File: src/rtl/round_robin_arbiter_if.sv
// Request/grant bundle between requesting agents and the round-robin arbiter.
// The master side drives requests and ack; the slave (arbiter) returns the grant.
interface round_robin_arbiter_if #(
    parameter int unsigned WIDTH = 4
);
    localparam int unsigned IDX_W = (WIDTH > 1) ? $clog2(WIDTH) : 1;

    logic             en;
    logic [WIDTH-1:0] requests;
    logic             ack;
    logic [WIDTH-1:0] sel;
    logic [IDX_W-1:0] sel_idx;
    logic             busy;
    logic             timeout;

    modport master (
        output en, requests, ack,
        input  sel, sel_idx, busy, timeout
    );

    modport slave (
        input  en, requests, ack,
        output sel, sel_idx, busy, timeout
    );
endinterface

File: src/rtl/round_robin_arbiter.sv
// Registered round-robin arbiter: rotating priority pointer, grant held until ack,
// request drop or hold-limit expiry, with zero-bubble handover to the next winner.
module round_robin_arbiter #(
    parameter int unsigned WIDTH    = 4,
    parameter int unsigned START    = 2,
    parameter int unsigned MAX_HOLD = 8
) (
    input  logic                  clk,
    input  logic                  rst_n,
    round_robin_arbiter_if.slave  bus
);
    localparam int unsigned IDX_W = (WIDTH > 1) ? $clog2(WIDTH) : 1;
    localparam int unsigned HCW   = (MAX_HOLD > 0) ? $clog2(MAX_HOLD + 1) : 1;

    typedef enum logic {S_IDLE, S_GRANT} state_e;

    state_e           state_q, state_d;
    logic [IDX_W-1:0] ptr_q, ptr_d;
    logic [WIDTH-1:0] sel_q, sel_d;
    logic [IDX_W-1:0] idx_q, idx_d;
    logic [HCW-1:0]   hold_q, hold_d;
    logic             busy_q, busy_d;
    logic             timeout_q, timeout_d;

    logic             held;
    logic             limit;
    logic             rel;
    logic [IDX_W-1:0] ptr_rel;
    logic [IDX_W:0]   win_idle;
    logic [IDX_W:0]   win_rel;

    // Returns {found, index} of the first set request scanning from p with wrap at WIDTH.
    function automatic logic [IDX_W:0] arbitrate(input logic [IDX_W-1:0] p,
                                                 input logic [WIDTH-1:0] req);
        logic [IDX_W:0]   r;
        logic [WIDTH-1:0] shifted;
        int unsigned      j;
        r = '0;
        for (int unsigned i = 0; i < WIDTH; i++) begin
            j = 32'(p) + i;
            if (j >= WIDTH) j = j - WIDTH;
            shifted = req >> j;
            if (!r[IDX_W] && shifted[0]) r = {1'b1, IDX_W'(j)};
        end
        return r;
    endfunction

    always_comb begin
        state_d   = state_q;
        ptr_d     = ptr_q;
        sel_d     = sel_q;
        idx_d     = idx_q;
        hold_d    = hold_q;
        timeout_d = 1'b0;

        held     = |(bus.requests & sel_q);
        limit    = (MAX_HOLD != 0) && (hold_q == HCW'(MAX_HOLD - 1));
        rel      = bus.ack || !held || limit;
        ptr_rel  = (idx_q == IDX_W'(WIDTH - 1)) ? '0 : idx_q + IDX_W'(1);
        win_idle = arbitrate(ptr_q, bus.requests);
        win_rel  = arbitrate(ptr_rel, bus.requests);

        // Disable aborts any grant without moving the pointer.
        if (!bus.en) begin
            state_d = S_IDLE;
            sel_d   = '0;
            idx_d   = '0;
            hold_d  = '0;
        end else begin
            case (state_q)
                S_IDLE: begin
                    if (win_idle[IDX_W]) begin
                        state_d = S_GRANT;
                        idx_d   = win_idle[IDX_W-1:0];
                        sel_d   = WIDTH'(1) << win_idle[IDX_W-1:0];
                        hold_d  = '0;
                    end
                end
                S_GRANT: begin
                    if (rel) begin
                        ptr_d     = ptr_rel;
                        timeout_d = limit && !bus.ack && held;
                        hold_d    = '0;
                        // Re-arbitrate from the advanced pointer so handover has no bubble.
                        if (win_rel[IDX_W]) begin
                            idx_d = win_rel[IDX_W-1:0];
                            sel_d = WIDTH'(1) << win_rel[IDX_W-1:0];
                        end else begin
                            state_d = S_IDLE;
                            idx_d   = '0;
                            sel_d   = '0;
                        end
                    end else begin
                        hold_d = hold_q + HCW'(1);
                    end
                end
                default: state_d = S_IDLE;
            endcase
        end

        busy_d = |sel_d;
    end

    always_ff @(posedge clk or negedge rst_n) begin
        if (!rst_n) begin
            state_q   <= S_IDLE;
            ptr_q     <= IDX_W'(START);
            sel_q     <= '0;
            idx_q     <= '0;
            hold_q    <= '0;
            busy_q    <= 1'b0;
            timeout_q <= 1'b0;
        end else begin
            state_q   <= state_d;
            ptr_q     <= ptr_d;
            sel_q     <= sel_d;
            idx_q     <= idx_d;
            hold_q    <= hold_d;
            busy_q    <= busy_d;
            timeout_q <= timeout_d;
        end
    end

    assign bus.sel     = sel_q;
    assign bus.sel_idx = idx_q;
    assign bus.busy    = busy_q;
    assign bus.timeout = timeout_q;
endmodule

File: src/flat_wrapper.sv
// flat-port wrapper written by rule: the top's interface ports become plain ports
module round_robin_arbiter_flat 
#(
    parameter int unsigned WIDTH    = 4,
    parameter int unsigned START    = 2,
    parameter int unsigned MAX_HOLD = 8
)
  (clk, rst_n, bus_en, bus_requests, bus_ack, bus_sel, bus_sel_idx, bus_busy, bus_timeout);
  round_robin_arbiter_if #(.WIDTH(WIDTH)) bus_i ();
  input  logic clk;
  input  logic rst_n;
  input wire logic [$bits(bus_i.en)-1:0] bus_en;
  input wire logic [$bits(bus_i.requests)-1:0] bus_requests;
  input wire logic [$bits(bus_i.ack)-1:0] bus_ack;
  output wire logic [$bits(bus_i.sel)-1:0] bus_sel;
  output wire logic [$bits(bus_i.sel_idx)-1:0] bus_sel_idx;
  output wire logic [$bits(bus_i.busy)-1:0] bus_busy;
  output wire logic [$bits(bus_i.timeout)-1:0] bus_timeout;
  assign bus_i.en = bus_en;
  assign bus_i.requests = bus_requests;
  assign bus_i.ack = bus_ack;
  assign bus_sel = bus_i.sel;
  assign bus_sel_idx = bus_i.sel_idx;
  assign bus_busy = bus_i.busy;
  assign bus_timeout = bus_i.timeout;
  round_robin_arbiter #(.WIDTH(WIDTH), .START(START), .MAX_HOLD(MAX_HOLD)) u_core (.clk(clk), .rst_n(rst_n), .bus(bus_i));
endmodule
File: config.mk
export PLATFORM = asap7
export DESIGN_NAME = round_robin_arbiter_flat
export DESIGN_NICKNAME = d
export VERILOG_FILES = /design/src/rtl/round_robin_arbiter_if.sv /design/src/rtl/round_robin_arbiter.sv /design/src/flat_wrapper.sv
export SDC_FILE = /design/constraint.sdc
export NUM_CORES = 1
export LEC_CHECK = 0
export BUFFER_PORTS_ARGS = -buffer_cell BUFx2_ASAP7_75t_R
export CAP_MARGIN = 20
export CORE_UTILIZATION = 51
export CORNER = BC
export DETAILED_ROUTE_END_ITERATION = 12
export MAX_ROUTING_LAYER = M5
export PLACE_DENSITY_LB_ADDON = 0.05
export RECOVER_POWER = 25
export SETUP_SLACK_MARGIN = 2.0
export SLEW_MARGIN = 20
export SYNTH_ARGS = -nofsm -noshare
export SYNTH_HDL_FRONTEND = slang
export SYNTH_SLANG_ARGS = --single-unit
File: constraint.sdc
# times in ps, capacitances in fF
create_clock -name clk -period 200 [get_ports clk]
set_input_delay 10 -clock clk [delete_from_list [all_inputs] [get_ports clk]]
set_output_delay 10 -clock clk [all_outputs]
set_load 10 [all_outputs]
==> flow_summary.json <==
{
  "status": "complete, but fails checks",
  "failed_checks": "setup timing",
  "place.detailed.instances": 181,
  "antenna_cells_inserted": 0,
  "clock_latency_of_the_later_clocked_register_in_the_worst_skew_pair_ps": 33,
  "worst_r2r_startpoint": "u_core.bus.sel_idx[1]",
  "timing.critical_path.depth": 6,
  "grt_setup_unrepaired": "yes",
  "seq_area_frac_synth": 0.388,
  "worstSetupStartpoint": "u_core.bus.sel_idx[1]",
  "cts-buffers-inserted": 3,
  "vias": 1139,
  "final_common_cell": "BUFx2",
  "synth-seq-cells": 15,
  "htreeDepth": 1,
  "cpPeakStageDelay_ps": 55,
  "achievable-frequency_ghz": 4.99,
  "std_cell_rows": 19,
  "finalSetupViolCount": 1,
  "timing.critical_path.cells": "BUFx3 > OR3x1 > AO32x1 > AND3x1 > AO222x2 > OR4x2",
  "worst_slew_pin_slew_ps": 47.5,
  "die-area_sq_um": 54.2,
  "clk_path_buf_depth": 2,
  "synth.cell_area_sq_um": 14.7,
  "critical_path.endpoint_type": "register",
  "first_pass_iters": 4,
  "grt_first_pass_wirelength_microns": 465,
  "critical_path.max_fanout": 3,
  "finalWirelength_microns": 279,
  "routedWlPerCell_microns": 1.45,
  "clockRootBuffer": "BUFx2",
  "pre_cts_slack_ps": -1.25,
  "initial_core_util": 0.540,
  "cts.sink_count": 15,
  "hold_slack_ps": 0.727,
  "place.detailed.hpwl_microns": 220,
  "fp.coreArea_sq_um": 27.1,
  "die-height_microns": 7.36,
  "reg2reg_depth": 6,
  "worst_path_arrival_ps": 231,
  "postRouteAntennaNets": 0,
  "final_cell_mix": "BUFx2, INVx1, DFFASRHQNx1, TIEHIx1, AO21x1",
  "min_period_ps": 200,
  "max-cap-violations": 0,
  "design.final.nets": 163,
  "cp_data_required_time_ps": 230,
  "yosysWarningCount": 1,
  "critical-path-slowest-cell": "DFFASRHQNx1",
  "track_usage": 0.0923,
  "path_class": "register to register",
  "worstSetupStartpointType": "register",
  "grt_max_degree": 16,
  "finalHoldViolCount": 0,
  "power.density_mw_per_mm2": 20100,
  "number_of_global_route_vias_before_repair": 1075,
  "number_of_max_slew_violations_in_the_final_report": 0,
  "postSynthAreaPerCell_sq_um": 0.135,
  "fraction_of_final_layout_cells_with_drive_strength_greater_than_1": 0.416,
  "yosys.cell_types.count": 31,
  "hp-class": "primary input to asynchronous set/reset pin",
  "final.setup_skew_ps": 2.46,
  "p_leak_nw": 9.47,
  "fin_tns_setup_ps": -0.492,
  "cts_repair_resize_count": 0,
  "syn_inst": 109,
  "final_cell_area_sq_um": 18.7,
  "period_utilization_post_route": 1.00,
  "postPlaceCellArea_sq_um": 17.8,
  "detail_route.vias_per_cell": 5.93,
  "area_delta_synth_final_pct": 27.5,
  "instances_no_fill": 192,
  "io_pins": 16,
  "place.gp.congestion": 0.511,
  "power.ir.vdd_worst_mv": 8.03,
  "worstPathBufferInverterCount": 1,
  "drc": 0,
  "setup.reg_to_reg.worst_slack_ps": -0.5,
  "relSlewSlack": 0.852,
  "cts_tree": "done",
  "die-width_microns": 7.36,
  "grt_remaining_overflow": 0,
  "cp_top_family": "simple AND/OR/NAND/NOR gates",
  "worstReg2RegEnd": "u_core.bus.busy",
  "setup.worst_path.end": "u_core.bus.busy",
  "port-buffer-count": 15,
  "postLayoutSetupSlackWorst_ps": -0.492,
  "drt_iter0_drc": 18,
  "clkTransAtPathRegs_ps": 23
}
==> registers in the layout, summed over array words and instances, names as in the netlist <==
name	count
u_core.hold_q	4
u_core.bus.busy	1
u_core.bus.sel_idx	2
u_core.bus.sel	4
u_core.bus.timeout	1
u_core.state_q	1
u_core.ptr_q	2
==> synth_stat cells <==
cell | instances | area [sq um]
DFFASRHQNx1 | 15 | 5.69
AND4x1 | 1 | 0.102
OR3x1 | 2 | 0.175
AND2x2 | 3 | 0.262
INVx2 | 2 | 0.117
OA211x2 | 2 | 0.233
AOI22x1 | 2 | 0.292
INVx1 | 17 | 0.744
XNOR2x2 | 1 | 0.160
NAND3x1 | 1 | 0.160
AOI211x1 | 2 | 0.350
NAND2x1 | 7 | 0.612
OR4x2 | 1 | 0.117
NOR3x1 | 1 | 0.160
OA22x2 | 1 | 0.146
AND3x1 | 6 | 0.525
OR2x2 | 3 | 0.262
OR3x2 | 1 | 0.102
NOR2x1 | 5 | 0.437
OA21x2 | 6 | 0.612
AO222x2 | 4 | 0.700
BUFx3 | 1 | 0.0875
AO21x1 | 12 | 1.05
BUFx6f | 3 | 0.437
OA222x2 | 1 | 0.175
AND2x4 | 1 | 0.146
OAI21x1 | 2 | 0.233
AO32x1 | 2 | 0.233
TIEHIx1 | 1 | 0.0437
AOI21x1 | 2 | 0.233
INVx3 | 1 | 0.0729
==> power by group <==
part	internal [mW]	switching (mW)
logic	0.0826	0.114
registers	0.102	0.0112
clock network	0.0236	0.0423
==> timing repair <==
item                                    4_1_cts  5_1_grt
endpoints found under the hold margin        18        0
setup buffers                                 3        0
hold buffers                                  4        0
pin swaps                                     7        0
endpoints found under the setup margin        1        1
cloned                                        0        0
==> worst register-to-register path: stages, from the launching register on <==
cell         delay (ps)
DFFASRHQNx1          55
BUFx3                21
OR3x1                21
AO32x1               25
AND3x1               16
AO222x2              31
OR4x2                29
==> kinds of logic (layout without fill, tap and decap cells) <==
logic type,after synthesis,count (layout),synth area share
compound gates,36,36,0.290
simple gates,32,32,0.209
buf+inv,24,55,0.0994
flops,15,15,0.388
other cells,1,15,0.00298
xor+xnor,1,1,0.0109
==> stage by stage <==
| stage | power (mW) | util |
|---|---|---|
| final | 0.376 | 0.689 |
| after global routing | 0.388 | 0.689 |
| after CTS | 0.377 | 0.689 |
| after detailed placement | 0.303 | 0.655 |
| after global placement | 0.302 | 0.655 |
| after floorplan | 0.267 | - |
==> per-layer routing <==
| metal | wire, microns | GRT usage |
|---|---|---|
| M7 | 0 | - |
| M6 | 0 | - |
| M5 | 12 | 0.0288 |
| M4 | 24 | 0.0201 |
| M3 | 136 | 0.144 |
| M2 | 106 | 0.152 |
==> final cells by class <==
class | count | area, sq um
Clock inverter | 1 | 0.0875
Tie cell | 15 | 0.656
Fill cell | 148 | 8.44
Sequential cell | 15 | 5.69
Inverter | 20 | 0.977
Clock buffer | 3 | 0.219
Tap cell | 38 | 1.11
Multi-Input combinational cell | 69 | 7.48
Timing Repair Buffer | 31 | 2.49
==> worst min path at each step <==
stage	from	to	slack (ps)	cells after the start
floorplan	rst_n	u_core.ptr_q[1]	-16	0
global placement	rst_n	u_core.hold_q[1]	15	1
detailed placement	rst_n	u_core.hold_q[2]	15	1
CTS	rst_n	u_core.hold_q[2]	0.8	3
global route	rst_n	u_core.state_q	0.06	3
finish	rst_n	u_core.state_q	0.7	3
(Power assumes the default switching activity.)
